--- src/rtl/alu_dispatch_unit.sv ---
// ALU control decode with a one-entry registered output stage and
// mult/div occupancy tracking that holds off MD-class and HI/LO reads.
module alu_dispatch_unit #(
  parameter int unsigned MD_LAT = 4,
  parameter int unsigned CTRL_W = 4
) (
  input  logic              clk,
  input  logic              reset,
  input  logic              in_valid,
  output logic              in_ready,
  input  logic [2:0]        alu_op_main,
  input  logic [5:0]        funct,
  output logic              out_valid,
  input  logic              out_ready,
  output logic [CTRL_W-1:0] alu_ctrl,
  output logic              illegal,
  output logic [1:0]        md_op,
  output logic              md_start,
  output logic              md_busy,
  output logic              md_done
);

  localparam logic [3:0] C_AND  = 4'b0000;
  localparam logic [3:0] C_OR   = 4'b0001;
  localparam logic [3:0] C_ADD  = 4'b0010;
  localparam logic [3:0] C_SUB  = 4'b0110;
  localparam logic [3:0] C_SLT  = 4'b0111;
  localparam logic [3:0] C_XOR  = 4'b1000;
  localparam logic [3:0] C_NOR  = 4'b1001;
  localparam logic [3:0] C_SLLV = 4'b1010;
  localparam logic [3:0] C_SRLV = 4'b1011;
  localparam logic [3:0] C_SRAV = 4'b1100;
  localparam logic [3:0] C_SLTU = 4'b1101;
  localparam logic [3:0] C_NOP  = 4'b1110;
  localparam logic [3:0] C_HILO = 4'b1111;
  localparam logic [7:0] LAT    = 8'(MD_LAT);

  logic [3:0] dec_ctrl;
  logic       dec_illegal, dec_md, dec_hilo;

  logic       out_valid_q, out_valid_d;
  logic [3:0] ctrl_q, ctrl_d;
  logic       illegal_q, illegal_d;
  logic [1:0] md_op_q, md_op_d;
  logic       md_start_q, md_start_d;
  logic [7:0] cnt_q, cnt_d;
  logic       hazard, accept;

  always_comb begin
    dec_ctrl    = C_NOP;
    dec_illegal = 1'b0;
    dec_md      = 1'b0;
    dec_hilo    = 1'b0;
    case (alu_op_main)
      3'b000: dec_ctrl = C_ADD;
      3'b001: dec_ctrl = C_SUB;
      3'b011: dec_ctrl = C_AND;
      3'b100: dec_ctrl = C_OR;
      3'b101: dec_ctrl = C_XOR;
      3'b110: dec_ctrl = C_SLT;
      3'b010: begin
        case (funct)
          6'b100000, 6'b100001: dec_ctrl = C_ADD;
          6'b100010, 6'b100011: dec_ctrl = C_SUB;
          6'b100100: dec_ctrl = C_AND;
          6'b100101: dec_ctrl = C_OR;
          6'b100110: dec_ctrl = C_XOR;
          6'b100111: dec_ctrl = C_NOR;
          6'b101010: dec_ctrl = C_SLT;
          6'b101011: dec_ctrl = C_SLTU;
          6'b000100: dec_ctrl = C_SLLV;
          6'b000110: dec_ctrl = C_SRLV;
          6'b000111: dec_ctrl = C_SRAV;
          6'b010000, 6'b010010: begin
            dec_ctrl = C_HILO;
            dec_hilo = 1'b1;
          end
          6'b011000, 6'b011001, 6'b011010, 6'b011011: dec_md = 1'b1;
          default: dec_illegal = 1'b1;
        endcase
      end
      default: dec_illegal = 1'b1;
    endcase
  end

  // HI/LO reads and new MD ops must wait until the unit is idle, including its done cycle.
  assign hazard   = md_busy & (dec_md | dec_hilo);
  assign in_ready = (~out_valid_q | out_ready) & ~hazard;
  assign accept   = in_valid & in_ready;

  always_comb begin
    out_valid_d = out_valid_q;
    ctrl_d      = ctrl_q;
    illegal_d   = illegal_q;
    md_op_d     = md_op_q;
    md_start_d  = 1'b0;
    cnt_d       = (cnt_q != 8'd0) ? cnt_q - 8'd1 : 8'd0;
    if (accept) begin
      out_valid_d = 1'b1;
      ctrl_d      = dec_ctrl;
      illegal_d   = dec_illegal;
      if (dec_md) begin
        md_op_d    = funct[1:0];
        md_start_d = 1'b1;
        cnt_d      = LAT;
      end
    end else if (out_ready) begin
      out_valid_d = 1'b0;
    end
  end

  always_ff @(posedge clk) begin
    if (reset) begin
      out_valid_q <= 1'b0;
      ctrl_q      <= C_NOP;
      illegal_q   <= 1'b0;
      md_op_q     <= 2'b00;
      md_start_q  <= 1'b0;
      cnt_q       <= 8'd0;
    end else begin
      out_valid_q <= out_valid_d;
      ctrl_q      <= ctrl_d;
      illegal_q   <= illegal_d;
      md_op_q     <= md_op_d;
      md_start_q  <= md_start_d;
      cnt_q       <= cnt_d;
    end
  end

  assign out_valid = out_valid_q;
  assign alu_ctrl  = CTRL_W'(ctrl_q);
  assign illegal   = illegal_q;
  assign md_op     = md_op_q;
  assign md_start  = md_start_q;
  assign md_busy   = (cnt_q != 8'd0);
  assign md_done   = (cnt_q == 8'd1);

endmodule

--- config.mk ---
export PLATFORM = ihp-sg13g2
export DESIGN_NAME = alu_dispatch_unit
export DESIGN_NICKNAME = d
export VERILOG_FILES = /design/src/rtl/alu_dispatch_unit.sv
export SDC_FILE = /design/constraint.sdc
export NUM_CORES = 1
export LEC_CHECK = 0
export ABC_AREA = 1
export BUFFER_PORTS_ARGS = -buffer_cell sg13g2_buf_4
export CORE_AREA = 20 20 83 86
export DETAILED_ROUTE_END_ITERATION = 6
export DIE_AREA = 0 0 103 106
export GPL_ROUTABILITY_DRIVEN = 0
export PLACE_DENSITY = 0.77
export SLEW_MARGIN = 10
export SYNTH_ARGS = -nofsm -noshare
export SYNTH_HDL_FRONTEND = slang
export SYNTH_SLANG_ARGS = --single-unit
--- constraint.sdc ---
create_clock -name clk -period 1.8 [get_ports clk]
set_clock_uncertainty 0.1 [all_clocks]
set_input_delay 0.18 -clock clk [delete_from_list [all_inputs] [get_ports clk]]
set_output_delay 0.18 -clock clk [all_outputs]
set_load 0.01 [all_outputs]
**After elaboration in Yosys (flattened, before gate mapping)**

Index checks and enable logic that the tools add are counted.

- Bits in registers: 17
- Latch bits: 0
- Memory bits (writable): 0
- Bits in read-only memories: 0
- Output and inout port bits: 12
- Word-level logic and storage cells: 66
- Memories: 0

- $add $sub $neg: 1
- Multipliers: 0
- Div/mod/pow operators: 0
- Order comparisons: 0
- Equality and inequality tests: 26
- Shift operators: 0
- Multiplexer cells: 14
- Bitwise operators: 8
- Reduce and logical (&&, ||, !) cells: 11

Operator list:

| operator | number |
|---|---|
| equality test 6 bit, second input constant | 10 |
| one-hot mux 4 bit (12 select lines) | 1 |
| equality test 6 x 5 -> 1 bit, second input constant | 6 |
| one-hot mux 4 bit (7 select lines) | 1 |
| 2-to-1 mux 8 bit | 3 |
| OR reduction 19 bit | 1 |
| equality test 6 x 3 -> 1 bit, second input constant | 3 |
| equality test 3 bit, second input constant | 3 |
| equality test 8 x 1 -> 1 bit, second input constant | 1 |
| 2-to-1 mux 1 bit | 8 |
| nonzero test 8 bit | 1 |
| OR reduction 2 bit | 4 |
| subtractor 8 x 1 -> 8 bit, second input constant | 1 |
| equality test 3 x 2 -> 1 bit, second input constant | 2 |
| OR reduction 6 bit | 1 |
| OR reduction 4 bit | 1 |
| bitwise AND 1 bit | 3 |
| equality test 3 x 1 -> 1 bit, second input constant | 1 |
| logical NOT 3 bit | 1 |
| inverter 1 bit | 3 |
| OR 1 bit | 2 |
| one-hot mux 1 bit (2 select lines) | 1 |
| AND reduction 2 bit | 1 |
| nonzero test 2 bit | 1 |

**Depth between registers and ports, before layout**

Gate-level depths: netlist (run 1).

- Depth in word-level cells: 11
- Gate-level depth with buffers: 12

**Least setup slack after synthesis (run 1)**

OpenSTA, ideal clock, no wires.

- Kind: register to register
- Start: register cnt_q[0]
- End: register md_op_q[0], in the netlist md_op[0]
- Setup time: 122 ps
- Arrival time: 963 ps
- Required time: 1578 ps
- Slack: 615 ps
- Stages on the path, launching flop included: 10
- Buffers on the path: 0
- Period minus slack after synthesis: 1185 ps
- Cell sequence: dfrbpq_1 -> nor3_2 -> nand2_2 -> nor2_2 -> inv_2 -> nand3_1 -> nand4_1 -> nor2_1 -> a21oi_1 -> nor2_1

- Cells in the longest elaborated chain, start to end: 6

Ends and longest elaborated chain:

| what | line | RTL |
|---|---|---|
| start, declared | 46 | `logic [7:0] cnt_q, cnt_d;` |
| start signal, assigned | 126 | `cnt_q <= cnt_d;` |
| nonzero test 8 bit | 135 | `assign md_busy = (cnt_q != 8'd0);` |
| via md_busy | 19 | `output logic md_busy,` |
| bitwise AND 1 bit | 87 | `assign hazard = md_busy & (dec_md \| dec_hilo);` |
| inverter 1 bit | 88 | `assign in_ready = (~out_valid_q \| out_ready) & ~hazard;` |
| bitwise AND 1 bit | 88 |  |
| bitwise AND 1 bit | 89 | `assign accept = in_valid & in_ready;` |
| AND reduction 2 bit (no source line) | n/a |  |
| end signal, assigned | 124 | `md_op_q <= md_op_d;` |
| end, declared | 44 | `logic [1:0] md_op_q, md_op_d;` |

The timed path passes the listed nets, and every way through them passes these cells.
A chain may end at the register's enable or synchronous reset.

**Final worst setup path (run 1)**

- Start: register cnt_q[0]
- End: register md_op_q[1], in the netlist md_op[1]

- Cells in the longest elaborated chain, start to end: 6

Ends and longest elaborated chain:

| what | line |
|---|---|
| nonzero test 8 bit | 135 |
| bitwise AND 1 bit | 87 |
| inverter 1 bit | 88 |
| bitwise AND 1 bit | 88 |
| bitwise AND 1 bit | 89 |
| AND reduction 2 bit (no source line) | n/a |

No other way between the ends.

==> results of run 1 <==
[state kept, by name, indices dropped and copies added, names as in the netlist]
signal     cells
illegal        1
md_op          2
md_start       1
alu_ctrl       4
out_valid      1
cnt_q          8
[layer usage]
| layer | wire length [um] | global-route usage (%) | up-vias | part of all wire [%] |
|---|---|---|---|---|
| Metal5 | 0 | 0 | - | 0 |
| Metal4 | 59 | 0 | 0 | 1.6 |
| Metal3 | 1663 | 7.933 | 16 | 45 |
| Metal2 | 1969 | 14.02 | 462 | 53 |
| Metal1 | - | - | 576 | - |
[synthesized netlist by cell type (2+ instances only)]
master | n | area share [%]
inv_1 | 20 | 5.7
a21oi_1 | 15 | 7.1
nand4_1 | 5 | 2.8
nand3_1 | 7 | 3.3
inv_2 | 2 | 0.75
nor2b_1 | 3 | 1.4
o21ai_1 | 5 | 2.4
nor2_1 | 33 | 12
nor3_1 | 2 | 0.94
dfrbpq_1 | 17 | 43
nand2_1 | 30 | 11
nand2_2 | 4 | 2.3
[layout by cell type (no fill, tap or decap)]
cell type,n
buf_1,1
nand3b_1,1
nand4_1,5
dfrbpq_1,17
tiehi,17
nand3_1,7
xnor2_1,1
buf_4,24
nand2b_1,1
nor2_1,33
inv_2,2
nand2_1,30
nor2_2,1
nor4_1,1
and2_2,1
o21ai_1,5
nor3_2,1
nor2b_1,3
a21oi_1,15
and2_1,1
nor3_1,2
nand2_2,4
buf_2,5
xor2_1,1
inv_1,23
[power groups by stage]
stage               Combinational, uW  Sequential (uW)  Clock (uW)
floorplan                         218              639           0
global placement                  325              644           0
global route                      379              643         166
detailed placement                338              647           0
finish                            335              639         143
CTS                               339              639         149
[worst register-to-register path, stage delays in order, from the launching register on]
cell      delay [ps]
dfrbpq_1         230
nor3_2           150
nand2_2          110
nor2_2            80
inv_2             50
nand3_1           50
nand4_1          260
nor2_1           110
a21oi_1           50
nor2_1            60
[area by class of cell]
class                   instances  area [um2]
clock inverters                 3       16.33
multi-input cells             113       954.4
tie cells                      17       123.4
inverters                      22       123.4
clock buffers                   5       45.36
flip-flops and latches         17       832.8
repair buffers                 25       355.6
fillers                       228        1323
[logic make-up (layout without fill, tap and decap cells)]
family                    after synthesis  count (layout)  share of synthesized area [%]
and+or+nand+nor                        91              91                          38.64
buffers and inverters                  23              55                          6.786
AOI/OAI and AO/OA                      20              20                          9.425
DFF                                    17              17                          43.26
xor gates and xnor gates                2               2                          1.508
other                                   1              17                         0.3770
[worst paths after layout]
kind,startpoint,endpoint,slack (ps),cells after the start
setup / recovery,cnt_q[0]$_SDFF_PP0_,md_op[1]$_SDFFE_PP0P_,430,9
hold / removal,reset,out_valid$_SDFFE_PP0P_,40,2
setup reg to reg,cnt_q[0]$_SDFF_PP0_,md_op[1]$_SDFFE_PP0P_,430,9
hold reg to reg,cnt_q[7]$_SDFF_PP0_,cnt_q[7]$_SDFF_PP0_,200,2
[through the flow]
step / hold slack, ps / instance area (um2)
finish: 43.28 / 2451
global route: 26.93 / 2451
CTS: 36.63 / 2451
detailed placement: 185.2 / 2390
global placement: 173.0 / 2390
floorplan: 157.1 / 2041
==> impl_results.md, run 1 <==
* Clock buffer depth at 2
* Routed via count at approximately 1100
* Vias/cell at 5.218
* Floorplan core area at between 3000 and 4000 um2
* Max cap viols at 0
* Leak at ~0.09 uW
* Antenna violations before repair at 0
* Largest net degree at the start of global routing at 8
* Drt total wl at 3.692 mm
* Final core utilization at 64.95%
* Wire per inst at 18.28 um
* Worst Path Required at approximately 1800 ps
* Crit path max-delay family: simple AND/OR/NAND/NOR gates
* Well Taps at 0
* Critical path capture point type: flop
* Synth warn at 1
* Clock-pin slew on the worst setup and hold paths at roughly 60 ps
* Kind of critical path: flop to flop
* Setup tns final at 0 ps
* Hold Buf Count CTS at 0
* Clock Latency Late Sink at around 180 ps
* Post-CTS Setup Bufs at 0
* Chip Width at ~100 um
* Total Power at approximately 1100 uW
* Vias in the first global route at 1100
* Critical-path top delay cell: nand4_1
* Dpl ws at 454.8 ps
* Net switching power figure at between 300 and 400 uW
* Hold Vio Cnt, Final at 0
* Synthesis-to-finish area growth at 27.33%
* Post-DRT Antenna Nets at 0
* First-pass GRT wire length at ~6.3 mm
* Final Net Count at ~210
* P per Cell Area at about 460 nW/um2
* Count of mapped cells out of synthesis at between 150 and 200
* Drt initial violations at 33
* Antenna diodes at 0
* Worst path arrival time at between 1000 and 1500 ps
* Ys flop type: dfrbpq_1
* Gr ovfl total at 0
* Die area at 10920 um2
* Peak Freq at 728.6 MHz
* Quantity of I/O buffers inserted on ports at 24
* Worst path max stage delay at ~260 ps
* Sequential power share at 57.2%
* Clock power share at between 10% and 20%
* Crit-path max FO at 6
* Post-layout minimum cycle time at approximately 1400 ps
* Hold WC Path Type: primary input to flop
* Register area share after synthesis at between 40% and 50%
* Layout cell share with drive strength beyond 1 at between 10% and 20%
* Clk Tree Root Cell: buf_2
* Status: completed
* # clock sinks at 17
* Distinct cell type count after synthesis at 23
* FP Rows at 16
* Resize count post-CTS at 0
* Post-route clock period utilization at ~76%
* DRC violations left at 0
* Synth Area per Inst at 12.50 um2
* Max-fanout violation count at 0
* Die H at 106 um
* TritonCTS clock tree: built
* Slew HR at approximately nine tenths
* CTS buffer count at 5
* I/O pin total at 25
* Post-DP HPWL at 3.184 mm
* Yosys reg bits at 17
* Sw frac at between 20% and 30%
* Non-Filler Instances at 202
* Starting density of the core at 51.01%
* Final setup viols at 0
* DRT Pass-1 Iters at 4
* Placed Cells incl. Taps at roughly 190
* Setup ws final at 427.6 ps
* Worst vdd ir at 3063 uV
* Worst path buffer plus inverter count at 1
* Worst path most repeated cell: nor2_1
* Gr usage total at under 10%
* Crit-path cells: nor3_2, nand2_2, nor2_2, inv_2, nand3_1, nand4_1, nor2_1, a21oi_1, nor2_1
* Mapped Area at just under 2000 um2
* Max-slew violation count at 0
* Comb pwr share at a little under a third
* Startpoint types: flop
* RSZ-0062 raised after global routing: false
* Pint at roughly 800 uW
* H-tree levels at 2
* Worst-margin pin slew at 294.4 ps
(Power assumes the default switching activity.)
==> run 2: changes to the inputs <==
--- a/config.mk
+++ b/config.mk
@@ -5,7 +5,7 @@
 export SDC_FILE = /design/constraint.sdc
 export NUM_CORES = 1
 export LEC_CHECK = 0
-export ABC_AREA = 1
+export ABC_AREA = 0
 export BUFFER_PORTS_ARGS = -buffer_cell sg13g2_buf_4
 export CORE_AREA = 20 20 83 86
 export DETAILED_ROUTE_END_ITERATION = 6
==> constraint.sdc (replaced) <==
create_clock -name clk -period 1.32 [get_ports clk]
set_clock_uncertainty 0.1 [all_clocks]
set_input_delay 0.132 -clock clk [delete_from_list [all_inputs] [get_ports clk]]
set_output_delay 0.132 -clock clk [all_outputs]
set_load 0.01 [all_outputs]
==> run 2 against run 1 <==
Worst hold slack gained 28 ps. Sequential share of layout area shrank 0.69 points. Cell count shrank 8.4%. Clock power grew 41%. Critical endpoint is now alu_ctrl[0]$_SDFFE_PP0P_. Largest cell class unchanged. Largest power group unchanged. Highest routed layer unchanged.
==> impl_results.md, run 2 <==
* Status: completed
* I/O pin total at 25
* Most flops, register: cnt_q
* Leak at a little over 0.09 uW
* Register area share after synthesis at 43.30%
* Clock buffer depth at 2
* Yosys reg bits at 17
* Peak Freq at 770.9 MHz
* Count leader, synth: dfrbpq_1
* Slew HR at between 90 and 100%
* Synthesis-to-finish area growth at 30.66%
* Well Taps at 0
* Area leader, netlist: dfrbpq_1
* Worst-margin pin slew at around 170 ps
* Max-slew violation count at 0
* Wire per inst at roughly 21 um
* Layout cell share with drive strength beyond 1 at 21.62%
* Max reg flops at 8
* Worst Path Required at 1300 ps
* Most frequent cells in the layout: 24 x buf_4, 17 x tiehi, 15 x dfrbpq_1
* Ys flop type: dfrbpq_1
* Critical-path top delay cell: dfrbpq_1
* Top cell type's share of synthesized area at about 43%
* Synth Area per Inst at 15.26 um2
* Antenna violations before repair at 0
* Post-route clock period utilization at a little over nine tenths
* R2R Setup Slk at 20 ps
* Hold Buf Count CTS at 0
* Most common cell after layout, fill and taps aside: buf_4
* Worst path arrival time at ~1300 ps
* # fillers at slightly above 200
* Clk Tree Root Cell: buf_2
* Mapped Area at 1923 um2
* Setup tns final at 0 ps
* Crit-path max FO at 8
* Gr ovfl total at 0
* Final Net Count at about 200
* First-pass GRT wire length at roughly 6.3 mm
* Gr usage total at under 10%
* DRT Pass-1 Iters at 4
* Final core utilization at between 60% and 70%
* Critical path capture point type: flop
* Post-DRT Antenna Nets at 0
* FP Rows at 16
* Kind of critical path: flop to flop
* Max-fanout violation count at 0
* Count of mapped cells out of synthesis at 126
* Floorplan core area at 3774 um2
* TritonCTS clock tree: built
* Worst path max stage delay at approximately 220 ps
* Hold WC Path Type: primary input to flop
* Largest net degree at the start of global routing at 9
* Max cap viols at 0
* Routed via count at about 1000
* Die H at about 110 um
* Vias in the first global route at just over 1000
* Synth warn at 1
* Startpoint types: flop
* Drt initial violations at between 100 and 150
* Starting density of the core at around half
* Post-layout minimum cycle time at ~1300 ps
* Clock-pin slew on the worst setup and hold paths at ~60 ps
* Chip Width at 103 um
* Crit-path cells: nor4_2, and2_2, inv_2, a21o_2, buf_1, mux2_1, a21o_1
* Die area at ~11000 um2
* H-tree levels at 2
* # clock sinks at 17
* Top cells by area, synth: dfrbpq_1 43%, o21ai_1 5.2%, nand2b_1 4.2%
* DRC violations left at 0
* Hold Vio Cnt, Final at 0
* Drt total wl at 3.977 mm
* Final setup viols at 0
* Clock Latency Late Sink at 180 ps
* Worst vdd ir at 2851 uV
* Antenna diodes at 0
* Top cells by count, synth: 17 x dfrbpq_1, 11 x o21ai_1
* Quantity of I/O buffers inserted on ports at 24
* CTS buffer count at 5
* Vias/cell at around 5.6
* Distinct cell type count after synthesis at 32
* P per Cell Area at 576.1 nW/um2
* Total Power at approximately 1400 uW
* Post-DP HPWL at 3.206 mm
## run 2: what timing repair did
action	CTS	global route
endpoints found under the setup margin	1	6
gates resized for setup	1	4
pin swaps	0	2
setup buffers	0	4
## run 2: worst max-delay path, delay by kind of cell (launching register included)
kind            cells  cell delay, ps
simple gates        2             320
compound gates      2             290
flops               1             220
buf+inv             2             130
mux                 1             120
## run 2: metal layers
layer / track usage, % / wire [um]
Metal5: 0 / 0
Metal3: 6.748 / 1440
Metal2: 15.72 / 2389
Metal4: 0 / 148
## run 2: per-stage QoR
step | instances | hold slack [ps] | instance area, um2 | setup WS, ps
after CTS | 181 | 64.74 | 2477 | 7.475
after floorplan | 142 | 157.4 | 2039 | 60.73
final | 185 | 71.63 | 2513 | 22.75
after global routing | 185 | 72.87 | 2513 | -27.34
after detailed placement | 173 | 192.1 | 2413 | 4.889
after global placement | 173 | 178.3 | 2413 | 33.49
## run 2: path summary, 6_finish.rpt
check / from / endpoint / cells after the start
worst max-delay path: cnt_q[2]$_SDFF_PP0_ / alu_ctrl[0]$_SDFFE_PP0P_ / 7
worst max register to register: cnt_q[2]$_SDFF_PP0_ / alu_ctrl[0]$_SDFFE_PP0P_ / 7
worst min-delay path: out_ready / out_valid$_SDFFE_PP0P_ / 3
worst min register to register: cnt_q[7]$_SDFF_PP0_ / cnt_q[7]$_SDFF_PP0_ / 2
## run 2: cells by family (layout without fill, tap and decap cells)
family | count (synthesis) | in the layout | synth area share (%)
simple gates | 63 | 63 | 31.60
compound gates | 26 | 26 | 13.96
flops | 17 | 17 | 43.30
buf+inv | 13 | 56 | 5.472
mux | 4 | 4 | 3.774
xor+xnor | 2 | 2 | 1.509
other cells | 1 | 17 | 0.3774
## run 2: report_power, final
part,total [uW],internal [uW],switching (uW)
registers,782,757,25.2
logic,465,238,227
clock network,201,82.1,119
## run 2: final cells by class
cell class	instances	area, um2	area share (%)
inverters	9	50.80	2.022
flip-flops and latches	17	836.4	33.29
multi-input cells	95	979.8	38.99
clock buffers	5	45.36	1.805
clock inverters	3	16.33	0.6498
tie cells	17	123.4	4.910
repair buffers	39	460.9	18.34
==> run 3: changes to the inputs <==
==> constraint.sdc (replaced) <==
create_clock -name clk -period 1.32 [get_ports clk]
set_clock_uncertainty 0.1 [all_clocks]
set_input_delay 0.33 -clock clk [delete_from_list [all_inputs] [get_ports clk]]
set_output_delay 0.33 -clock clk [all_outputs]
set_load 0.01 [all_outputs]
==> run 3 against run 2 <==
The run now ends with negative setup slack unresolved. Clock power about the same. Maximum frequency decreased by 3.9%. Global-route usage increased by 0.16 points.
==> impl_results.md, run 3 (synthesis results as in run 2) <==
* Wire per inst at roughly 19 um
* Antenna violations before repair at 0
* Final setup viols at 1
* Max cap viols at 0
* First-pass GRT wire length at 6.559 mm
* Peak Freq at 740.5 MHz
* Clk Tree Root Cell: buf_2
* Total Power at about 1600 uW
* DRC violations left at 0
* Starting density of the core at about half
* Status: finished with violations
* Synthesis-to-finish area growth at 43.59%
* Hold WC Path Type: flop to flop
* Final core utilization at between 70 and 80%
* TritonCTS clock tree: built
* Most common cell after layout, fill and taps aside: buf_1
* Clock Latency Late Sink at about 180 ps
* Worst path arrival time at around 920 ps
* WHS at approximately 210 ps
* Setup ws final at -30.40 ps
* CTS buffer count at 5
* Clock power share at between 10% and 20%
* Kind of critical path: flop to output pin
* Vias/cell at around 5.3
* Clock buffer depth at 2
* P per Cell Area at approximately 600 nW/um2
* Worst path max stage delay at 200 ps
* Sw frac at roughly a quarter
* Quantity of I/O buffers inserted on ports at 24
* Metal4 WL post-DR at 173 um
* Post-route clock period utilization at 102.3%
* I/O pin total at 25
* Worst-margin pin slew at approximately 170 ps
* Hold Vio Cnt, Final at 0
* Layout cell share with drive strength beyond 1 at 22.12%
* FP Rows at 16
* Non-Filler Instances at ~210
* DRT Pass-1 Iters at 4
* Crit-path max FO at 3
* Placed Cells incl. Taps at 189
* Metal2 Wirelength at between 2 and 2.5 mm
* Most flops, register: cnt_q
* Post-DRT Antenna Nets at 0
* Max-slew violation count at 0
* Crit-path cells: nor4_2, and2_2, inv_4, a22oi_1, buf_4
* Worst path buffer plus inverter count at 2
* Max reg flops at 8
* Sequential power share at approximately 48%
* Routed via count at between 1000 and 1500
* Final Net Count at 220
* Largest net degree at the start of global routing at 9
* Worst vdd ir at about 3200 uV
* # fillers at between 150 and 200
* Antenna diodes at 0
* Post-layout minimum cycle time at roughly 1400 ps
* Chip Width at 103 um
* Failing checks: negative setup slack
* Metal3 wire len at 1.405 mm
* Most frequent cells in the layout: 33 x buf_1, 23 x buf_4, 17 x tiehi
* Max-fanout violation count at 0
* Crit path max-delay family: simple AND/OR/NAND/NOR gates
* # clock sinks at 17
* H-tree levels at 2
* RSZ-0062 raised after global routing: true
* Comb pwr share at 39.3%
* Slew HR at slightly above 90%
* Net switching power figure at between 400 and 500 uW
* Post-DP HPWL at about 3.2 mm
* Clock-pin slew on the worst setup and hold paths at approximately 50 ps
* Dpl ws at -55.20 ps
* Vias in the first global route at 1103
* Die area at about 11000 um2
* Well Taps at 0
* Drt initial violations at 69
* Drt total wl at just under 4 mm
* Hold Buf Count CTS at 0
* Worst Path Required at around 900 ps
* Critical path capture point type: output pin
* Critical-path top delay cell: dfrbpq_1
* Die H at between 100 and 150 um
* DR top layer: Metal4
* Gr ovfl total at 0
* Pint at approximately 1200 uW
* Floorplan core area at 3774 um2
* Gr usage total at 5.433%
* Leak at 0.08211 uW
* Startpoint types: flop
## run 3: worst register-to-register path, stage delays in order (launching register included)
cell and delay, ps:
dfrbpq_1 200, nor4_2 160, and2_2 160, inv_4 30, a21o_2 170, buf_8 90
nor2_2 70, mux2_1 170
## run 3: what timing repair did
item / 4_1_cts / 5_1_grt
endpoints found under the setup margin: 4 / 10
resized for setup: 6 / 8
pin swaps: 4 / 7
setup buffers: 7 / 5
## run 3: per-stage QoR
stage | TNS (ps) | cell area [um2]
floorplan | -9.452 | 2085
global placement | -192.4 | 2533
detailed placement | -310.3 | 2533
CTS | -41.11 | 2673
global route | -288.8 | 2762
finish | -30.40 | 2762
## run 3: cell type report
class	count	area, um2	area share [%]
Clock buffer	5	45.36	1.643
Clock inverter	3	16.33	0.5913
Inverter	9	54.43	1.971
Multi-Input combinational cell	95	999.7	36.20
Sequential cell	17	836.4	30.29
Tie cell	17	123.4	4.468
Timing Repair Buffer	62	685.8	24.84
## run 3: power by group through the flow
| stage | sequential [uW] | clock (uW) | combinational [uW] |
|---|---|---|---|
| 4_1_cts | 781 | 206 | 555 |
| 3_5_place_dp | 788 | 0 | 441 |
| 6_report | 781 | 198 | 633 |
| 3_3_place_gp | 786 | 0 | 432 |
| 2_1_floorplan | 796 | 0 | 266 |
| 5_1_grt | 782 | 225 | 695 |
## run 3: final timing paths
path	start	end	slack, ps	cells after the start
max	cnt_q[7]$_SDFF_PP0_	in_ready	-30	5
min	cnt_q[7]$_SDFF_PP0_	cnt_q[7]$_SDFF_PP0_	210	2
max reg2reg	cnt_q[7]$_SDFF_PP0_	md_op[1]$_SDFFE_PP0P_	50	7
min reg2reg	cnt_q[7]$_SDFF_PP0_	cnt_q[7]$_SDFF_PP0_	210	2
## run 3: layer usage
layer | global-route usage (%) | vias to the layer above
Metal4 | 0 | 0
Metal2 | 15.86 | 458
Metal3 | 7.209 | 42
Metal1 | - | 599
Metal5 | 0 | -
